[config.mk]
export PLATFORM = ihp-sg13g2
export DESIGN_NAME = adc_phase_scan_flat
export DESIGN_NICKNAME = d
export VERILOG_FILES = /design/src/rtl/adc_scan_pkg.sv /design/src/rtl/adc_phase_scan_if.sv /design/src/rtl/scan_metric_accum.sv /design/src/rtl/adc_phase_scan.sv /design/src/flat_wrapper.sv
export SDC_FILE = /design/constraint.sdc
export NUM_CORES = 1
export LEC_CHECK = 0
export BUFFER_PORTS_ARGS = -buffer_cell sg13g2_buf_2
export CELL_PAD_IN_SITES_DETAIL_PLACEMENT = 2
export CELL_PAD_IN_SITES_GLOBAL_PLACEMENT = 2
export CORE_MARGIN = 20
export CORE_UTILIZATION = 41
export DETAILED_ROUTE_END_ITERATION = 8
export PLACE_DENSITY_LB_ADDON = 0.15
export SLEW_MARGIN = 20
export SYNTH_ARGS = -nofsm -noshare
export SYNTH_HDL_FRONTEND = slang
export SYNTH_SLANG_ARGS = --single-unit
[constraint.sdc]
create_clock -name clk40 -period 3.9 [get_ports clk40]
set_clock_uncertainty 0.15 [all_clocks]
set_input_delay 0.975 -clock clk40 [delete_from_list [all_inputs] [get_ports clk40]]
set_output_delay 0.975 -clock clk40 [all_outputs]
set_load 0.03 [all_outputs]
[src/rtl/adc_scan_pkg.sv]
// Shared types and constants for the ADC phase-scan sequencer.
package adc_scan_pkg;

  localparam int unsigned METRIC_W = 12;
  localparam int unsigned DELAY_W  = 6;
  localparam logic [METRIC_W-1:0] METRIC_MAX = 12'hFFF;

  typedef enum logic [3:0] {
    S_IDLE,
    S_TRIG,
    S_SETTLE,
    S_COLLECT,
    S_EVAL,
    S_APPLY,
    S_FTRIG,
    S_FSETTLE,
    S_DONE
  } state_e;

endpackage

[src/rtl/adc_phase_scan_if.sv]
// Link between the phase-scan sequencer (master) and adc_block (slave).
interface adc_phase_scan_if;

  logic [5:0] scan_delay;
  logic       delay_trig;
  logic       align_en;
  logic       monitor_strb;
  logic [6:0] count1;
  logic [6:0] count2;
  logic [6:0] count3;
  logic       saturated;

  modport master (
    output scan_delay, delay_trig, align_en,
    input  monitor_strb, count1, count2, count3, saturated
  );

  modport slave (
    input  scan_delay, delay_trig, align_en,
    output monitor_strb, count1, count2, count3, saturated
  );

endinterface

[src/rtl/scan_metric_accum.sv]
// Per-step metric accumulator: sums count1+count3 over N monitor strobes and
// flags a timeout when strobes stop arriving.
module scan_metric_accum
  import adc_scan_pkg::*;
#(
  parameter logic [15:0] STRB_TIMEOUT = 16'hFFFF
) (
  input  logic                clk40,
  input  logic                rst_n,
  input  logic                clr,
  input  logic                en,
  input  logic                strb,
  input  logic [6:0]          count1,
  input  logic [6:0]          count3,
  input  logic [3:0]          nstrb,
  output logic [METRIC_W-1:0] acc,
  output logic                step_valid,
  output logic                timeout
);

  logic [METRIC_W-1:0] acc_q, acc_d;
  logic [3:0]          cnt_q, cnt_d;
  logic [15:0]         timer_q, timer_d;

  always_comb begin
    acc_d      = acc_q;
    cnt_d      = cnt_q;
    timer_d    = timer_q;
    step_valid = 1'b0;
    timeout    = 1'b0;
    if (clr) begin
      acc_d   = '0;
      cnt_d   = '0;
      timer_d = '0;
    end else if (en) begin
      if (strb) begin
        acc_d      = acc_q + METRIC_W'(count1) + METRIC_W'(count3);
        cnt_d      = cnt_q + 4'd1;
        timer_d    = '0;
        step_valid = (cnt_q == nstrb - 4'd1);
      end else begin
        timer_d = timer_q + 16'd1;
        timeout = (timer_q == STRB_TIMEOUT - 16'd1);
      end
    end
  end

  always_ff @(posedge clk40 or negedge rst_n) begin
    if (!rst_n) begin
      acc_q   <= '0;
      cnt_q   <= '0;
      timer_q <= '0;
    end else begin
      acc_q   <= acc_d;
      cnt_q   <= cnt_d;
      timer_q <= timer_d;
    end
  end

  assign acc = acc_q;

endmodule

[src/rtl/adc_phase_scan.sv]
// ADC clock-phase sweep sequencer: scores each phase step and applies the best.
// Optional histogram of per-phase metrics when ADC_SCAN_HIST_EN is defined.
module adc_phase_scan
  import adc_scan_pkg::*;
#(
  parameter logic [15:0] STRB_TIMEOUT = 16'hFFFF
) (
  input  logic                clk40,
  input  logic                rst_n,
  input  logic                start,
  input  logic                abort,
  input  logic                align_en_req,
  input  logic [DELAY_W-1:0]  scan_first,
  input  logic [DELAY_W-1:0]  scan_last,
  input  logic [2:0]          scan_stride,
  input  logic [7:0]          settle_cycles,
  input  logic [3:0]          strobes_per_step,
  adc_phase_scan_if.master    adc,
  output logic                busy,
  output logic                done,
  output logic                error,
  output logic                best_valid,
  output logic [DELAY_W-1:0]  best_delay,
  output logic [METRIC_W-1:0] best_metric
`ifdef ADC_SCAN_HIST_EN
  ,
  input  logic [DELAY_W-1:0]  hist_rd_addr,
  output logic [METRIC_W-1:0] hist_rd_data
`endif
);

  state_e              state_q, state_d;
  logic [DELAY_W-1:0]  delay_q, delay_d;
  logic                trig_q, trig_d;
  logic                align_q, align_d;
  logic                done_q, done_d;
  logic                error_q, error_d;
  logic                bvalid_q, bvalid_d;
  logic [DELAY_W-1:0]  bdelay_q, bdelay_d;
  logic [METRIC_W-1:0] bmetric_q, bmetric_d;
  logic [DELAY_W-1:0]  orig_q, orig_d;
  logic [DELAY_W-1:0]  restore_q, restore_d;
  logic [DELAY_W-1:0]  first_q, first_d;
  logic [DELAY_W-1:0]  last_q, last_d;
  logic [2:0]          stride_q, stride_d;
  logic [7:0]          settle_q, settle_d;
  logic [3:0]          nstrb_q, nstrb_d;
  logic [7:0]          scnt_q, scnt_d;

  logic                acc_clr;
  logic [METRIC_W-1:0] acc;
  logic                step_valid;
  logic                timeout;
  logic [DELAY_W:0]    next_phase;
  logic                better;
  logic                sat_hit;
  logic                abort_hit;
  logic                unused_count2;

  assign unused_count2 = ^adc.count2;

  scan_metric_accum #(
    .STRB_TIMEOUT (STRB_TIMEOUT)
  ) u_accum (
    .clk40      (clk40),
    .rst_n      (rst_n),
    .clr        (acc_clr),
    .en         (state_q == S_COLLECT),
    .strb       (adc.monitor_strb),
    .count1     (adc.count1),
    .count3     (adc.count3),
    .nstrb      (nstrb_q),
    .acc        (acc),
    .step_valid (step_valid),
    .timeout    (timeout)
  );

  assign busy       = (state_q != S_IDLE);
  assign next_phase = {1'b0, delay_q} + {4'b0, stride_q};
  assign better     = (acc < bmetric_q);
  assign sat_hit    = adc.saturated & (state_q inside {S_SETTLE, S_COLLECT});
  assign abort_hit  = abort & (state_q inside {S_TRIG, S_SETTLE, S_COLLECT, S_EVAL});

  always_comb begin
    state_d   = state_q;
    delay_d   = delay_q;
    trig_d    = 1'b0;
    error_d   = error_q;
    bvalid_d  = bvalid_q;
    bdelay_d  = bdelay_q;
    bmetric_d = bmetric_q;
    orig_d    = orig_q;
    restore_d = restore_q;
    first_d   = first_q;
    last_d    = last_q;
    stride_d  = stride_q;
    settle_d  = settle_q;
    nstrb_d   = nstrb_q;
    scnt_d    = scnt_q;
    acc_clr   = 1'b0;

    unique case (state_q)
      S_IDLE: begin
        if (start) begin
          first_d   = scan_first;
          last_d    = scan_last;
          stride_d  = (scan_stride == 3'd0) ? 3'd1 : scan_stride;
          settle_d  = (settle_cycles == 8'd0) ? 8'd1 : settle_cycles;
          nstrb_d   = (strobes_per_step == 4'd0) ? 4'd1 : strobes_per_step;
          orig_d    = delay_q;
          error_d   = 1'b0;
          bvalid_d  = 1'b0;
          bmetric_d = METRIC_MAX;
          if (scan_first > scan_last) begin
            error_d   = 1'b1;
            restore_d = delay_q;
            state_d   = S_APPLY;
          end else begin
            delay_d = scan_first;
            state_d = S_TRIG;
          end
        end
      end
      S_TRIG: begin
        trig_d  = 1'b1;
        scnt_d  = settle_q;
        state_d = S_SETTLE;
      end
      S_SETTLE: begin
        if (scnt_q <= 8'd1) begin
          acc_clr = 1'b1;
          state_d = S_COLLECT;
        end else begin
          scnt_d = scnt_q - 8'd1;
        end
      end
      S_COLLECT: begin
        if (step_valid) begin
          state_d = S_EVAL;
        end else if (timeout) begin
          error_d   = 1'b1;
          restore_d = orig_q;
          state_d   = S_APPLY;
        end
      end
      S_EVAL: begin
        if (better) begin
          bmetric_d = acc;
          bdelay_d  = delay_q;
          bvalid_d  = 1'b1;
        end
        // Restore target must see a best updated in this same cycle.
        if (next_phase > {1'b0, last_q}) begin
          restore_d = better ? delay_q : bdelay_q;
          state_d   = S_APPLY;
        end else begin
          delay_d = next_phase[DELAY_W-1:0];
          state_d = S_TRIG;
        end
      end
      S_APPLY: begin
        delay_d = restore_q;
        state_d = S_FTRIG;
      end
      S_FTRIG: begin
        trig_d  = 1'b1;
        scnt_d  = settle_q;
        state_d = S_FSETTLE;
      end
      S_FSETTLE: begin
        if (scnt_q <= 8'd1) begin
          state_d = S_DONE;
        end else begin
          scnt_d = scnt_q - 8'd1;
        end
      end
      S_DONE: begin
        state_d = S_IDLE;
      end
      default: begin
        state_d = S_IDLE;
      end
    endcase

    // Saturation outranks abort; both discard this cycle's step/trigger work.
    if (sat_hit) begin
      state_d   = S_APPLY;
      restore_d = orig_q;
      error_d   = 1'b1;
      delay_d   = delay_q;
      trig_d    = 1'b0;
    end else if (abort_hit) begin
      state_d   = S_APPLY;
      restore_d = orig_q;
      error_d   = error_q;
      bvalid_d  = 1'b0;
      bdelay_d  = bdelay_q;
      bmetric_d = bmetric_q;
      delay_d   = delay_q;
      trig_d    = 1'b0;
    end

    done_d  = (state_d == S_DONE);
    align_d = align_en_req & ~busy;
  end

  always_ff @(posedge clk40 or negedge rst_n) begin
    if (!rst_n) begin
      state_q   <= S_IDLE;
      delay_q   <= '0;
      trig_q    <= 1'b0;
      align_q   <= 1'b0;
      done_q    <= 1'b0;
      error_q   <= 1'b0;
      bvalid_q  <= 1'b0;
      bdelay_q  <= '0;
      bmetric_q <= METRIC_MAX;
      orig_q    <= '0;
      restore_q <= '0;
      first_q   <= '0;
      last_q    <= '0;
      stride_q  <= 3'd1;
      settle_q  <= 8'd1;
      nstrb_q   <= 4'd1;
      scnt_q    <= '0;
    end else begin
      state_q   <= state_d;
      delay_q   <= delay_d;
      trig_q    <= trig_d;
      align_q   <= align_d;
      done_q    <= done_d;
      error_q   <= error_d;
      bvalid_q  <= bvalid_d;
      bdelay_q  <= bdelay_d;
      bmetric_q <= bmetric_d;
      orig_q    <= orig_d;
      restore_q <= restore_d;
      first_q   <= first_d;
      last_q    <= last_d;
      stride_q  <= stride_d;
      settle_q  <= settle_d;
      nstrb_q   <= nstrb_d;
      scnt_q    <= scnt_d;
    end
  end

  assign adc.scan_delay = delay_q;
  assign adc.delay_trig = trig_q;
  assign adc.align_en   = align_q;
  assign done           = done_q;
  assign error          = error_q;
  assign best_valid     = bvalid_q;
  assign best_delay     = bdelay_q;
  assign best_metric    = bmetric_q;

`ifdef ADC_SCAN_HIST_EN
  logic [METRIC_W-1:0] hist_q [64];
  logic [METRIC_W-1:0] hist_d [64];
  logic [METRIC_W-1:0] hist_rd_q;

  always_comb begin
    hist_d = hist_q;
    if (state_q == S_IDLE && start) begin
      for (int unsigned i = 0; i < 64; i++) hist_d[i] = '0;
    end else if (state_q == S_EVAL) begin
      hist_d[delay_q] = acc;
    end
  end

  always_ff @(posedge clk40 or negedge rst_n) begin
    if (!rst_n) begin
      for (int unsigned i = 0; i < 64; i++) hist_q[i] <= '0;
      hist_rd_q <= '0;
    end else begin
      hist_q    <= hist_d;
      hist_rd_q <= hist_q[hist_rd_addr];
    end
  end

  assign hist_rd_data = hist_rd_q;
`endif

endmodule

[src/flat_wrapper.sv]
// flat-port wrapper written by rule: the top's interface ports become plain ports
module adc_phase_scan_flat import adc_scan_pkg::*;
#(
  parameter logic [15:0] STRB_TIMEOUT = 16'hFFFF
)
  (clk40, rst_n, start, abort, align_en_req, scan_first, scan_last, scan_stride, settle_cycles, strobes_per_step, busy, done, error, best_valid, best_delay, best_metric, adc_scan_delay, adc_delay_trig, adc_align_en, adc_monitor_strb, adc_count1, adc_count2, adc_count3, adc_saturated);
  adc_phase_scan_if adc_i ();
  input  logic clk40;
  input  logic rst_n;
  input  logic start;
  input  logic abort;
  input  logic align_en_req;
  input  logic [DELAY_W-1:0] scan_first;
  input  logic [DELAY_W-1:0] scan_last;
  input  logic [2:0] scan_stride;
  input  logic [7:0] settle_cycles;
  input  logic [3:0] strobes_per_step;
  output logic busy;
  output logic done;
  output logic error;
  output logic best_valid;
  output logic [DELAY_W-1:0] best_delay;
  output logic [METRIC_W-1:0] best_metric;
  output wire logic [$bits(adc_i.scan_delay)-1:0] adc_scan_delay;
  output wire logic [$bits(adc_i.delay_trig)-1:0] adc_delay_trig;
  output wire logic [$bits(adc_i.align_en)-1:0] adc_align_en;
  input wire logic [$bits(adc_i.monitor_strb)-1:0] adc_monitor_strb;
  input wire logic [$bits(adc_i.count1)-1:0] adc_count1;
  input wire logic [$bits(adc_i.count2)-1:0] adc_count2;
  input wire logic [$bits(adc_i.count3)-1:0] adc_count3;
  input wire logic [$bits(adc_i.saturated)-1:0] adc_saturated;
  assign adc_scan_delay = adc_i.scan_delay;
  assign adc_delay_trig = adc_i.delay_trig;
  assign adc_align_en = adc_i.align_en;
  assign adc_i.monitor_strb = adc_monitor_strb;
  assign adc_i.count1 = adc_count1;
  assign adc_i.count2 = adc_count2;
  assign adc_i.count3 = adc_count3;
  assign adc_i.saturated = adc_saturated;
  adc_phase_scan #(.STRB_TIMEOUT(STRB_TIMEOUT)) u_core (.clk40(clk40), .rst_n(rst_n), .start(start), .abort(abort), .align_en_req(align_en_req), .scan_first(scan_first), .scan_last(scan_last), .scan_stride(scan_stride), .settle_cycles(settle_cycles), .strobes_per_step(strobes_per_step), .adc(adc_i), .busy(busy), .done(done), .error(error), .best_valid(best_valid), .best_delay(best_delay), .best_metric(best_metric));
endmodule
* Word-level counts from Yosys, hierarchy flattened
Cells that the tools add are included.
** Operators by class
- Add/sub/neg operators :: 7
- $lt $le $gt $ge :: 4
- Equal/unequal tests :: 23
- Muxes and demuxes :: 68
- Bitwise logic cells :: 6
- Reductions and logical operators :: 21
** Operators with widths (number)
- 2-to-1 mux 12 bit :: 7
- 2-to-1 mux 6 bit :: 14
- 2-to-1 mux 16 bit :: 3
- 2-to-1 mux 4 bit :: 11
- one-hot mux 6 bit (3 select lines) :: 2
- one-hot mux 4 bit (8 select lines) :: 1
- adder 12 x 7 -> 12 bit :: 2
- one-hot mux 12 bit (2 select lines) :: 1
- 2-to-1 mux 1 bit :: 21
- adder 16 x 1 -> 16 bit, second input constant :: 1
- equality test 16 bit, second input constant :: 1
- equality test 4 x 3 -> 1 bit, second input constant :: 4
- 2-to-1 mux 8 bit :: 2
- one-hot mux 8 bit (2 select lines) :: 1
- less-than comparator 12 bit :: 1
- AND reduction 6 bit :: 2
- 2-to-1 mux 3 bit :: 3
- equality test 4 x 2 -> 1 bit, second input constant :: 2
- <= comparator 8 x 1 -> 1 bit, second input constant :: 1
- logical NOT 4 bit :: 2
- logical NOT 8 bit :: 1
- != test 2 bit, second input constant :: 4
- != test 4 x 1 -> 1 bit, second input constant :: 2
- != test 4 x 2 -> 1 bit, second input constant :: 2
- 25 further kinds :: 38
** Word-level totals
- Register bits :: 106
- Input port bits :: 55

* Logic depth before layout (Yosys ltp)
Gate-level depths: netlist of the first run.
- Depth in word-level cells :: 10
- Depth in mapped cells :: 12
- Depth with buffers taken out :: 10

* Cells and area by module
Synthesis of the first run repeated with hierarchy kept, for this count alone.
** Unflattened totals
- Cell total of the unflattened synthesis :: 816
- Area total of the unflattened synthesis :: 11939.7 sq um
** Modules (own cells, without submodules)
- adc_phase_scan :: times used 1, cells an instance 515, area an instance 7703.4 sq um, seq. area each 3576.2 sq um
- scan_metric_accum :: times used 1, cells an instance 301, area an instance 4236.3 sq um, seq. area each 1567.6 sq um

* Least setup slack after synthesis of the first run
No wires, ideal clock.
- Path type :: input-to-reg
- Start :: in adc_count3[4]
- End :: reg u_core.u_accum.acc_q[10] (netlist: u_core.u_accum.acc[10])
- Setup time :: 0.120 ns
- Arrival :: 2.370 ns
- Path slack :: 1.260 ns
- Stages on the path :: 11
- Path through :: xnor2_1 > xnor2_1 > nor3_1 > nor4_2 > a22oi_1 > buf_4 > o21ai_1 > nand4_1 > a21oi_1 > xnor2_1 > nor2_1
** Between the ends
- Longest elaborated chain between the ends :: 4
** Ends and longest elaborated chain
- start, declared :: RTL line flat_wrapper.sv:30 : input wire logic [$bits(adc_i.count3)-1:0] adc_count3;
- adder 12 x 7 -> 12 bit :: RTL line scan_metric_accum.sv:37 : acc_d = acc_q + METRIC_W'(count1) + METRIC_W'(count3);
- 2-to-1 mux 12 bit :: RTL line scan_metric_accum.sv:36 : if (strb) begin
- 2-to-1 mux 12 bit :: RTL line scan_metric_accum.sv:35 : end else if (en) begin
- 2-to-1 mux 12 bit :: RTL line scan_metric_accum.sv:31 : if (clr) begin
- end signal, assigned :: RTL line scan_metric_accum.sv:50 : acc_q <= '0;
- end signal, assigned :: RTL line scan_metric_accum.sv:54 : acc_q <= acc_d;
- end, declared :: RTL line scan_metric_accum.sv:21 : logic [METRIC_W-1:0] acc_q, acc_d;
No other way between the ends. The select of a mux whose other input is x is not followed.
A chain may end at the register's enable or synchronous reset.

* Worst setup path in the final report of the first run
- Start :: in adc_count3[4]
- End :: reg u_core.u_accum.acc_q[9] (netlist: u_core.u_accum.acc[9])
The elaborated chain is that of the path after synthesis.

==> results.tsv, run 1 <==
metric	value	unit
grt.total_usage	0.0846	
cts_hold_buf	0	
endpoint_kind	register	
ys.warnings.count	1	
initial_utilization	0.421	
min_from	u_core.orig_q[3]$_DFFE_PN0P_	
routed_wl	27.6	mm
crit_path_start_kind	input pin	
antennaDiodeCount	0	
period_share	0.739	
use_metal4	0.000301	
r2r.worst_path.cells	13	
tritoncts.num_buffers	17	
gp_congestion	0.530	
max-cap-violations	0	
fin_cells	897	
wire_per_inst	30.8	um
use_metal3	0.123	
drc	0	
tns	0	ps
power_density	382	nW/um2
hpwl	22.0	mm
violations	fanout limit	
reg2reg_from	u_core.u_accum.acc[2]$_DFFE_PN0P_	
setup_violations	0	
leakagePower	977	nW
rows	44	
io_buffers	77	
peakVddDrop	0.00887	V
p_seq_frac	0.464	
report.final.slew_viol_count	0	
yosys.area_share.simple	0.233	
via_per_inst	6.56	
cp_max_fo	8	
clock_latency	300	ps
cts_tree	built	
status	complete, but fails checks	
hold_viol_final	0	
syn_inst	803	
ys_seq_area_frac	0.434	
min_path_cells	2	
synth_compound_area_frac	0.168	
grt_pass1_wl	43.7	mm
clk_pin_slew	30	ps
synth.most_common_cell	dfrbpq_1	
worstMarginPinSlew	497	ps
switching_share	0.326	
overflow	0	
taps	0	
required	3930	ps
die_width	210	um
synth_area_leader_cell	dfrbpq_1	
grt_setup_unrepaired	false	
cts_setup_buffers	0	
min_path_type	register to register	
reg2reg_slack	1420	ps
r2r_end	u_core.best_metric[2]$_DFFE_PN1P_	
intPower	0.00341	W
fin_crit	2880	ps
synth_xor_xnor_area_share	0.0551	
fp.dieArea	44100	um2
maxSlewHeadroom	0.802	
grt_pass1_vias	6339	
ioPinCount	85	
metal2_usage	0.226	
synth.distinct_cells	31	
switchingPower	0.00165	W
clock_sinks	105	
synth_top_area_frac	0.434	
antenna_found_initial	0	
postSynthAreaPerCell	14.8	um2
fillCellCount	1861	
grt_max_degree	17	
synth_comb_area_leader	simple AND/OR/NAND/NOR gates	
fp.coreArea	28200	um2
fanout_violations	1	
synth_area	11900	um2
syn-num-nets	858	
busiest_layer	Metal2	
combPwrFrac	0.349	
synthTopCellsByCount	dfrbpq_1 (105), nor2_1 (92), o21ai_1 (80)	
num_vias	5883	
drt_iter0_markers	289	
synth_top_cells_by_area	dfrbpq_1 (43%), o21ai_1 (6.1%), nor2_1 (5.6%)	
die_h	210	um
nets	947	
synth_ff_type	dfrbpq_1	
firstDrtPassIters	4	
cts_max_path_buffers	2	
ant_nets	0	
drive_gt1_frac	0.110	
critPathKind	input pin to register	
h-tree-depth	4	
p_clk_frac	0.186	
syn_to_final_growth	11.8	%
place_inst	873	
arrival	2910	ps
synthMuxAreaShare	0.0506	
max_freq	347	MHz
hold_end	u_core.orig_q[3]$_DFFE_PN0P_	
clock-root-buffer	buf_8	
cts_resized	0	
ys_ff_latch	105	
[placed cells by master, fill, tap and decap left out, drive strengths merged]
cell / n
nand2b: 13
nand3b: 1
nor3: 39
o21ai: 80
nor2: 92
nand2: 63
mux2: 33
a221oi: 12
or2: 10
buf: 144
nor4: 7
nor2b: 26
nand4: 15
inv: 53
a22oi: 20
or3: 8
and3: 9
and2: 18
a21oi: 51
xnor2: 26
nand3: 21
dfrbpq: 105
xor2: 19
a21o: 32
[power by group through the flow]
stage          logic [W]  clock network [W]  registers [W]
2_1_floorplan    0.00132                  0        0.00228
3_3_place_gp     0.00167                  0        0.00234
3_5_place_dp     0.00177                  0        0.00237
4_1_cts          0.00178           0.000960        0.00235
5_1_grt          0.00196            0.00100        0.00240
6_report         0.00177           0.000943        0.00235
[state kept, by name, summed over array words and instances (netlist names)]
signal,cells
u_core.settle_q,8
u_core.u_accum.cnt_q,4
u_core.adc.delay_trig,1
u_core.u_accum.acc,12
u_core.best_valid,1
u_core.last_q,6
u_core.restore_q,6
u_core.nstrb_q,4
u_core.error,1
u_core.scnt_q,8
u_core.best_metric,12
u_core.orig_q,6
u_core.adc.scan_delay,6
u_core.done,1
u_core.stride_q,3
u_core.adc.align_en,1
u_core.state_q,3
u_core.best_delay,6
u_core.u_accum.timer_q,16
[how the worst max path moves through the flow]
stage,slack [ps],cells past startpoint,endpoint,from
floorplan,1260,11,u_core.u_accum.acc[10]$_DFFE_PN0P_,adc_count3[4]
global placement,850,11,u_core.u_accum.acc[10]$_DFFE_PN0P_,adc_count3[4]
detailed placement,730,11,u_core.u_accum.acc[9]$_DFFE_PN0P_,adc_count3[4]
CTS,1050,11,u_core.u_accum.acc[9]$_DFFE_PN0P_,adc_count3[4]
global route,840,11,u_core.u_accum.acc[9]$_DFFE_PN0P_,adc_count3[4]
finish,1020,11,u_core.u_accum.acc[9]$_DFFE_PN0P_,adc_count3[4]
[worst max-delay path, cell delays in order]
cell and delay [ps]:
buf_2 70, xnor2_1 200, xnor2_1 330, nor3_1 100, nor4_2 190, a22oi_1 240, o21ai_1 200, nand4_1 300
a21oi_2 140, xnor2_1 120, nor2_1 40
[metal layers]
metal	up-vias	wire, um	share of wire
Metal5	-	6	0.00022
Metal1	3004	-	-
Metal2	2803	15900	0.58
Metal4	4	376	0.014
Metal3	72	11300	0.41
[per-stage QoR]
stage / setup WS [ps] / hold WS [ps] / cell area (um2) / utilization / power [W]
2_1_floorplan: 1260 / 113 / 11900 / - / 0.00360
3_3_place_gp: 848 / 127 / 12500 / 0.442 / 0.00401
3_5_place_dp: 729 / 133 / 12500 / 0.442 / 0.00413
4_1_cts: 1050 / 150 / 13300 / 0.470 / 0.00509
5_1_grt: 840 / 168 / 13300 / 0.470 / 0.00537
6_report: 1020 / 144 / 13300 / 0.470 / 0.00506
[cell families (layout without fill, tap and decap cells)]
family,after synthesis,in the layout
simple gates,322,322
compound gates,195,195
flops,105,105
buf+inv,103,197
xor+xnor,45,45
mux,33,33
[final cells by class]
| class | instances | area, um2 | area share |
|---|---|---|---|
| Clock buffer | 17 | 749 | 0.0565 |
| Clock inverter | 7 | 38.1 | 0.00287 |
| Inverter | 46 | 250 | 0.0189 |
| Multi-Input combinational cell | 595 | 6010 | 0.454 |
| Sequential cell | 105 | 5140 | 0.388 |
| Timing Repair Buffer | 127 | 1060 | 0.0801 |
Power figures use the tool's default switching activity.
==> inputs of run 2 (changes only) <==
--- a/config.mk
+++ b/config.mk
@@ -5,11 +5,12 @@
 export SDC_FILE = /design/constraint.sdc
 export NUM_CORES = 1
 export LEC_CHECK = 0
+export ABC_AREA = 1
 export BUFFER_PORTS_ARGS = -buffer_cell sg13g2_buf_2
 export CELL_PAD_IN_SITES_DETAIL_PLACEMENT = 2
 export CELL_PAD_IN_SITES_GLOBAL_PLACEMENT = 2
 export CORE_MARGIN = 20
-export CORE_UTILIZATION = 41
+export CORE_UTILIZATION = 33
 export DETAILED_ROUTE_END_ITERATION = 8
 export PLACE_DENSITY_LB_ADDON = 0.15
 export SLEW_MARGIN = 20
==> constraint.sdc (replaced) <==
create_clock -name clk40 -period 2.6 [get_ports clk40]
set_clock_uncertainty 0.15 [all_clocks]
set_input_delay 0.65 -clock clk40 [delete_from_list [all_inputs] [get_ports clk40]]
set_output_delay 0.65 -clock clk40 [all_outputs]
set_load 0.03 [all_outputs]
==> results.tsv, run 2 <==
metric	value	unit	change
status	complete, but fails checks		unchanged
violations	fanout limit		unchanged
antenna_found_initial	0		unchanged
ys_ff_latch	105		unchanged
reg2reg_from	u_core.done$_DFF_PN0_		was u_core.u_accum.acc[2]$_DFFE_PN0P_
ys.warnings.count	1		unchanged
drc	0		unchanged
regMostFlops	u_core.u_accum.timer_q		unchanged
synthTopCellsByCount	nand2_1 (123), inv_1 (119), dfrbpq_1 (105)		was dfrbpq_1 (105), nor2_1 (92), o21ai_1 (80)
drive_gt1_frac	0.157		was 0.110
fp.coreArea	32600	um2	was 28200 um2
ys_seq_area_frac	0.461		was 0.434
cts_tree	built		unchanged
cpMaxStageDelayCell	dfrbpq_1		was xnor2_1
syn-num-nets	863		was 858
nets	982		was 947
min_path_cells	2		unchanged
min_from	u_core.error$_DFFE_PN0P_		was u_core.orig_q[3]$_DFFE_PN0P_
synth_ff_type	dfrbpq_1		unchanged
routed_wl	26.2	mm	was 27.6 mm
cp_cell_sequence	nor2_2, nand2_2, nor2_2, nor2_2, a21oi_2, inv_1, nor2_2, nor2_2, nand3_1, nand2_2, buf_1, buf_1, nand3_1, o21ai_1		was buf_2, xnor2_1, xnor2_1, nor3_1, nor4_2, a22oi_1, o21ai_1, nand4_1, a21oi_2, xnor2_1, nor2_1
cts_hold_buf	0		unchanged
utilization	0.392		was 0.470
grt_setup_unrepaired	false		unchanged
clock_latency	310	ps	was 300 ps
pre_cts_slack	339	ps	was 729 ps
postSynthAreaPerCell	13.8	um2	was 14.8 um2
grt_pass1_wl	41.9	mm	was 43.7 mm
reg2reg_slack	500	ps	was 1420 ps
grt.total_usage	0.0710		was 0.0846
synth_top_area_frac	0.461		was 0.434
firstDrtPassIters	4		unchanged
period_share	0.808		
synth.distinct_cells	32		was 31
grt_max_degree	17		unchanged
mostFrequentLayoutCell	inv_1		was dfrbpq_1
syn_to_final_growth	14.4	%	was 11.8%
largest_reg_flops	16		unchanged
h-tree-depth	4		unchanged
hpwl	21.4	mm	was 22.0 mm
cts_setup_buffers	0		unchanged
tritoncts.num_buffers	17		unchanged
synth_top_cells_by_area	dfrbpq_1 (46%), nand2_1 (8.0%), o21ai_1 (7.0%)		was dfrbpq_1 (43%), o21ai_1 (6.1%), nor2_1 (5.6%)
fin_ws	499	ps	was 1020 ps
setup_violations	0		unchanged
arrival	2130	ps	was 2910 ps
fanout_violations	1		unchanged
leakagePower	1270	nW	was 977 nW
crit_path_start_kind	register		was input pin
clock-root-buffer	buf_8		unchanged
synth.most_common_cell	nand2_1		was dfrbpq_1
cts_resized	0		unchanged
endpoint_kind	register		unchanged
cpMostUsedCell	nor2_2		was xnor2_1
r2r_end	u_core.best_metric[4]$_DFFE_PN1P_		was u_core.best_metric[2]$_DFFE_PN1P_
rows	47		was 44
synth_area	11100	um2	was 11900 um2
wire_per_inst	28.1	um	was 30.8 um
clock_sinks	105		unchanged
gp_congestion	0.512		was 0.530
cp_max_fo	8		unchanged
max-cap-violations	0		unchanged
required	2630	ps	was 3930 ps
die_width	224	um	was 210 um
antennaDiodeCount	0		unchanged
die_h	224	um	was 210 um
r2r.worst_path.cells	14		was 13
initial_utilization	0.342		was 0.421
fp.dieArea	50100	um2	was 44100 um2
ant_nets	0		unchanged
taps	0		unchanged
min_path_type	register to register		unchanged
grt_pass1_vias	6212		was 6339
peakVddDrop	0.00429	V	was 0.00887 V
critPathKind	register to register		was input pin to register
drt_iter0_markers	219		was 289
cts_max_path_buffers	2		unchanged
power_density	583	nW/um2	was 382 nW/um2
report.final.slew_viol_count	0		unchanged
hold_end	u_core.error$_DFFE_PN0P_		was u_core.orig_q[3]$_DFFE_PN0P_
worstMarginPinSlew	319	ps	was 497 ps
via_per_inst	6.02		was 6.56
synth_area_leader_cell	dfrbpq_1		unchanged
maxSlewHeadroom	0.873		was 0.802
hold_viol_final	0		unchanged
ioPinCount	85		unchanged
num_vias	5608		was 5883
io_buffers	77		unchanged
clk_pin_slew	30	ps	about the same
syn_inst	808		was 803
tns	0	ps	unchanged
fin_crit	2100	ps	
final_cell_mix	inv_1 (126), nand2_1 (123), dfrbpq_1 (105), o21ai_1 (86), nor2_1 (83)		was dfrbpq_1 (105), nor2_1 (92), o21ai_1 (80), buf_2 (77), nand2_1 (63)
max_freq	476	MHz	
cp_slowest_stage_delay	250	ps	was 330 ps
overflow	0		unchanged
## run 2: changes by cell type after synthesis, moves of 26 or more
cell,previous run,this run
nand3_1,21,50
a21o_1,32,2
inv_1,46,119
nand2_1,63,123
mux2_1,32,6
buf_1,44,13
## run 2: cells by family after synthesis
group | share of synthesized area
and+or+nand+nor | 0.282
AOI/OAI and AO/OA | 0.142
buffers and inverters | 0.0810
DFF | 0.461
xor gates and xnor gates | 0.0234
muxes | 0.00976
## run 2: report_power, final
group | total (W) | switching [W] | internal [W]
sequential | 0.00347 | 0.000334 | 0.00314
combinational | 0.00254 | 0.00164 | 0.000898
clock | 0.00143 | 0.000496 | 0.000930
## run 2: cell type report
| type | instances | area [um2] |
|---|---|---|
| Clock buffer | 17 | 749 |
| Inverter | 127 | 724 |
| Multi-Input combinational cell | 558 | 5100 |
| Clock inverter | 7 | 38.1 |
| Fill cell | 2283 | 19800 |
| Sequential cell | 105 | 5140 |
| Timing Repair Buffer | 118 | 1000 |
## run 2: worst max-delay path by stage
stage                               start                                 end  slack (ps)
global placement         adc_monitor_strb     u_core.restore_q[4]$_DFFE_PN0P_         410
CTS                 u_core.done$_DFF_PN0_   u_core.best_metric[4]$_DFFE_PN1P_         480
finish              u_core.done$_DFF_PN0_   u_core.best_metric[4]$_DFFE_PN1P_         500
floorplan                   adc_count1[1]  u_core.u_accum.acc[11]$_DFFE_PN0P_         670
global route        u_core.done$_DFF_PN0_   u_core.best_metric[4]$_DFFE_PN1P_         230
detailed placement          adc_saturated   u_core.best_metric[4]$_DFFE_PN1P_         340
## run 2: per-stage QoR
stage	instance area, um2	hold slack, ps	std cells	total power (W)
6_report	12800	151	932	0.00744
5_1_grt	12800	170	932	0.00795
4_1_cts	12800	155	932	0.00751
3_5_place_dp	12000	145	908	0.00605
3_3_place_gp	12000	134	908	0.00591
2_1_floorplan	11100	118	808	0.00526
## run 2: routing by layer
metal | wire length [um] | GRT usage
Metal5 | 0 | 0
Metal4 | 105 | 0
Metal3 | 10800 | 0.107
Metal2 | 15300 | 0.186
## run 2: worst max-delay path, delay by kind of cell, from the launching register on
| family | cells | cell delay, ps |
|---|---|---|
| AND/OR/NAND/NOR | 9 | 950 |
| buffers and inverters | 3 | 410 |
| flip-flops | 1 | 250 |
| AO/OA/AOI/OAI | 2 | 200 |
==> inputs of run 3 (changes only) <==
--- a/config.mk
+++ b/config.mk
@@ -10,7 +10,7 @@
 export CELL_PAD_IN_SITES_DETAIL_PLACEMENT = 2
 export CELL_PAD_IN_SITES_GLOBAL_PLACEMENT = 2
 export CORE_MARGIN = 20
-export CORE_UTILIZATION = 33
+export CORE_UTILIZATION = 37
 export DETAILED_ROUTE_END_ITERATION = 8
 export PLACE_DENSITY_LB_ADDON = 0.15
 export SLEW_MARGIN = 20
==> constraint.sdc (replaced) <==
create_clock -name clk40 -period 2.02 [get_ports clk40]
set_clock_uncertainty 0.15 [all_clocks]
set_input_delay 0.505 -clock clk40 [delete_from_list [all_inputs] [get_ports clk40]]
set_output_delay 0.505 -clock clk40 [all_outputs]
set_load 0.03 [all_outputs]
==> results.tsv, run 3 (same netlist as run 2, synthesis figures left out) <==
metric	value	unit	change
taps	0		unchanged
min_from	u_core.restore_q[5]$_DFFE_PN0P_		was u_core.error$_DFFE_PN0P_
routed_wl	26.7	mm	was 26.2 mm
clock_latency	300	ps	was 310 ps
required	2040	ps	was 2630 ps
cp_slowest_stage_delay	210	ps	was 250 ps
cpMaxStageDelayCell	dfrbpq_1		unchanged
fp.coreArea	29500	um2	was 32600 um2
io_buffers	77		unchanged
cts_tree	built		unchanged
worstMarginPinSlew	297	ps	was 319 ps
drt_iter0_markers	238		was 219
die_width	214	um	was 224 um
clock_sinks	105		unchanged
critPathKind	register to register		unchanged
fillCellCount	2017		was 2283
highest_layer	Metal4		unchanged
grt_pass1_vias	6374		was 6212
largest_reg_flops	16		unchanged
p_clk_frac	0.189		was 0.192
period_share	0.930		was 0.808
fanout_violations	1		unchanged
regMostFlops	u_core.u_accum.timer_q		unchanged
initial_utilization	0.378		was 0.342
h-tree-depth	4		unchanged
arrival	1900	ps	was 2130 ps
p_seq_frac	0.461		was 0.467
crit_family	compound AO/OA/AOI/OAI gates		was simple AND/OR/NAND/NOR gates
violations	fanout limit		unchanged
fin_crit	1880	ps	was 2100 ps
status	complete, but fails checks		unchanged
cp_cell_sequence	nand2b_1, o21ai_1, buf_1, xnor2_1, nor2_1, o21ai_1, nand2_1, nand2_1, nor2_2, o21ai_1, nand2_2, buf_8, o21ai_1		was nor2_2, nand2_2, nor2_2, nor2_2, a21oi_2, inv_1, nor2_2, nor2_2, nand3_1, nand2_2, buf_1, buf_1, nand3_1, o21ai_1
hold_viol_final	0		unchanged
antennaDiodeCount	0		unchanged
min_path_cells	2		unchanged
critPathBufInv	2		was 3
overflow	0		unchanged
drc	0		unchanged
power_density	748	nW/um2	was 583 nW/um2
cts_max_path_buffers	2		unchanged
setup_violations	0		unchanged
peakVddDrop	0.00792	V	was 0.00429 V
intPower	0.00648	W	was 0.00497 W
cpMostUsedCell	o21ai_1		was nor2_2
endpoint_kind	register		unchanged
wire_per_inst	27.9	um	was 28.1 um
r2r_end	u_core.adc.scan_delay[4]$_DFFE_PN0P_		was u_core.best_metric[4]$_DFFE_PN1P_
rows	45		was 47
num_vias	5797		was 5608
hpwl	21.6	mm	was 21.4 mm
max_freq	533	MHz	was 476 MHz
switching_share	0.332		about the same
crit_path_start_kind	register		unchanged
fin_ws	142	ps	was 499 ps
grt_pass1_wl	42.5	mm	was 41.9 mm
syn_to_final_growth	16.3	%	was 14.4%
grt_max_degree	17		unchanged
pre_cts_slack	-16.5	ps	was 339 ps
antenna_found_initial	0		unchanged
place_inst	925		was 908
reg2reg_from	u_core.stride_q[0]$_DFFE_PN1P_		was u_core.done$_DFF_PN0_
nets	1007		was 982
die_h	214	um	was 224 um
max-cap-violations	0		unchanged
via_per_inst	6.06		was 6.02
wl_metal4	523	um	was 105 um
reg2reg_slack	140	ps	was 500 ps
hold_end	u_core.restore_q[5]$_DFFE_PN0P_		was u_core.error$_DFFE_PN0P_
ioPinCount	85		unchanged
fp.dieArea	45600	um2	was 50100 um2
place_area	12100	um2	was 12000 um2
min_path_type	register to register		unchanged
clk_pin_slew	30	ps	about the same
fin_area	13000	um2	was 12800 um2
drive_gt1_frac	0.162		was 0.157
tritoncts.num_buffers	17		unchanged
final_cell_mix	inv_1 (126), nand2_1 (123), dfrbpq_1 (104), o21ai_1 (86), buf_2 (86)		was inv_1 (126), nand2_1 (123), dfrbpq_1 (105), o21ai_1 (86), nor2_1 (83)
report.final.slew_viol_count	0		unchanged
mostFrequentLayoutCell	inv_1		unchanged
fin_cells	957		was 932
gp_congestion	0.494		was 0.512
r2r.worst_path.cells	13		was 14
firstDrtPassIters	4		unchanged
leakagePower	1070	nW	was 1270 nW
cp_max_fo	8		unchanged
metal2Wirelength	15.3	mm	about the same
grt.total_usage	0.0799		was 0.0710
switchingPower	0.00322	W	was 0.00247 W
combPwrFrac	0.350		was 0.341
clock-root-buffer	buf_8		unchanged
wl_metal3	10.8	mm	about the same
cts_hold_buf	0		unchanged
maxSlewHeadroom	0.882		was 0.873
ant_nets	0		unchanged
[run 3: cell count changes in the layout (fill, tap and decap cells not counted)]
cell      previous run  this run
dfrbpq_2             0         1
buf_2               79        86
buf_8                1         2
buf_1               39        56
dfrbpq_1           105       104
[run 3: worst min-delay path, delay by kind of cell, from the launching register on]
kind	cells	cell delay, ps
AND/OR/NAND/NOR	2	80
flip-flops	1	190
[run 3: layout make-up]
class	count	area, um2	share of cell area
multi-input cells	558	5100	0.393
clock buffers	17	749	0.0578
clock inverters	7	38.1	0.00294
repair buffers	143	1210	0.0933
inverters	127	724	0.0558
flip-flops and latches	105	5150	0.397
[run 3: power by group through the flow]
stage	clock (W)	sequential [W]	combinational [W]
4_1_cts	0.00187	0.00448	0.00340
6_report	0.00183	0.00447	0.00340
5_1_grt	0.00195	0.00455	0.00384
3_3_place_gp	0	0.00447	0.00319
2_1_floorplan	0	0.00446	0.00232
3_5_place_dp	0	0.00450	0.00337
[run 3: layer usage]
metal | global-route usage | vias to the layer above
Metal1 | - | 3028
Metal2 | 0.210 | 2704
Metal3 | 0.118 | 65
Metal4 | 0.00235 | 0
Metal5 | 0 | -
[run 3: worst max-delay path by stage]
stage	from	endpoint	cells past startpoint
finish	u_core.stride_q[0]$_DFFE_PN1P_	u_core.adc.scan_delay[4]$_DFFE_PN0P_	13
global route	u_core.best_metric[3]$_DFFE_PN1P_	u_core.best_metric[0]$_DFFE_PN1P_	16
global placement	scan_last[2]	u_core.restore_q[1]$_DFFE_PN0P_	13
floorplan	adc_count1[1]	u_core.u_accum.acc[11]$_DFFE_PN0P_	16
detailed placement	adc_count3[2]	u_core.u_accum.acc[11]$_DFFE_PN0P_	15
CTS	u_core.best_metric[3]$_DFFE_PN1P_	u_core.best_metric[3]$_DFFE_PN1P_	16
[run 3: repair_timing]
item,4_1_cts,5_1_grt
setup buffers,0,8
resized for setup,0,3
setup endpoints to repair,0,17
[run 3: stage by stage]
step                      setup TNS [ps]  utilization  hold WS, ps  total power (W)
after floorplan                        0            -          118          0.00678
after global placement                 0        0.411          133          0.00766
after detailed placement           -23.6        0.411          145          0.00787
after CTS                              0        0.438          155          0.00975
after global routing              -0.124        0.440          170           0.0103
final                                  0        0.440          152          0.00970
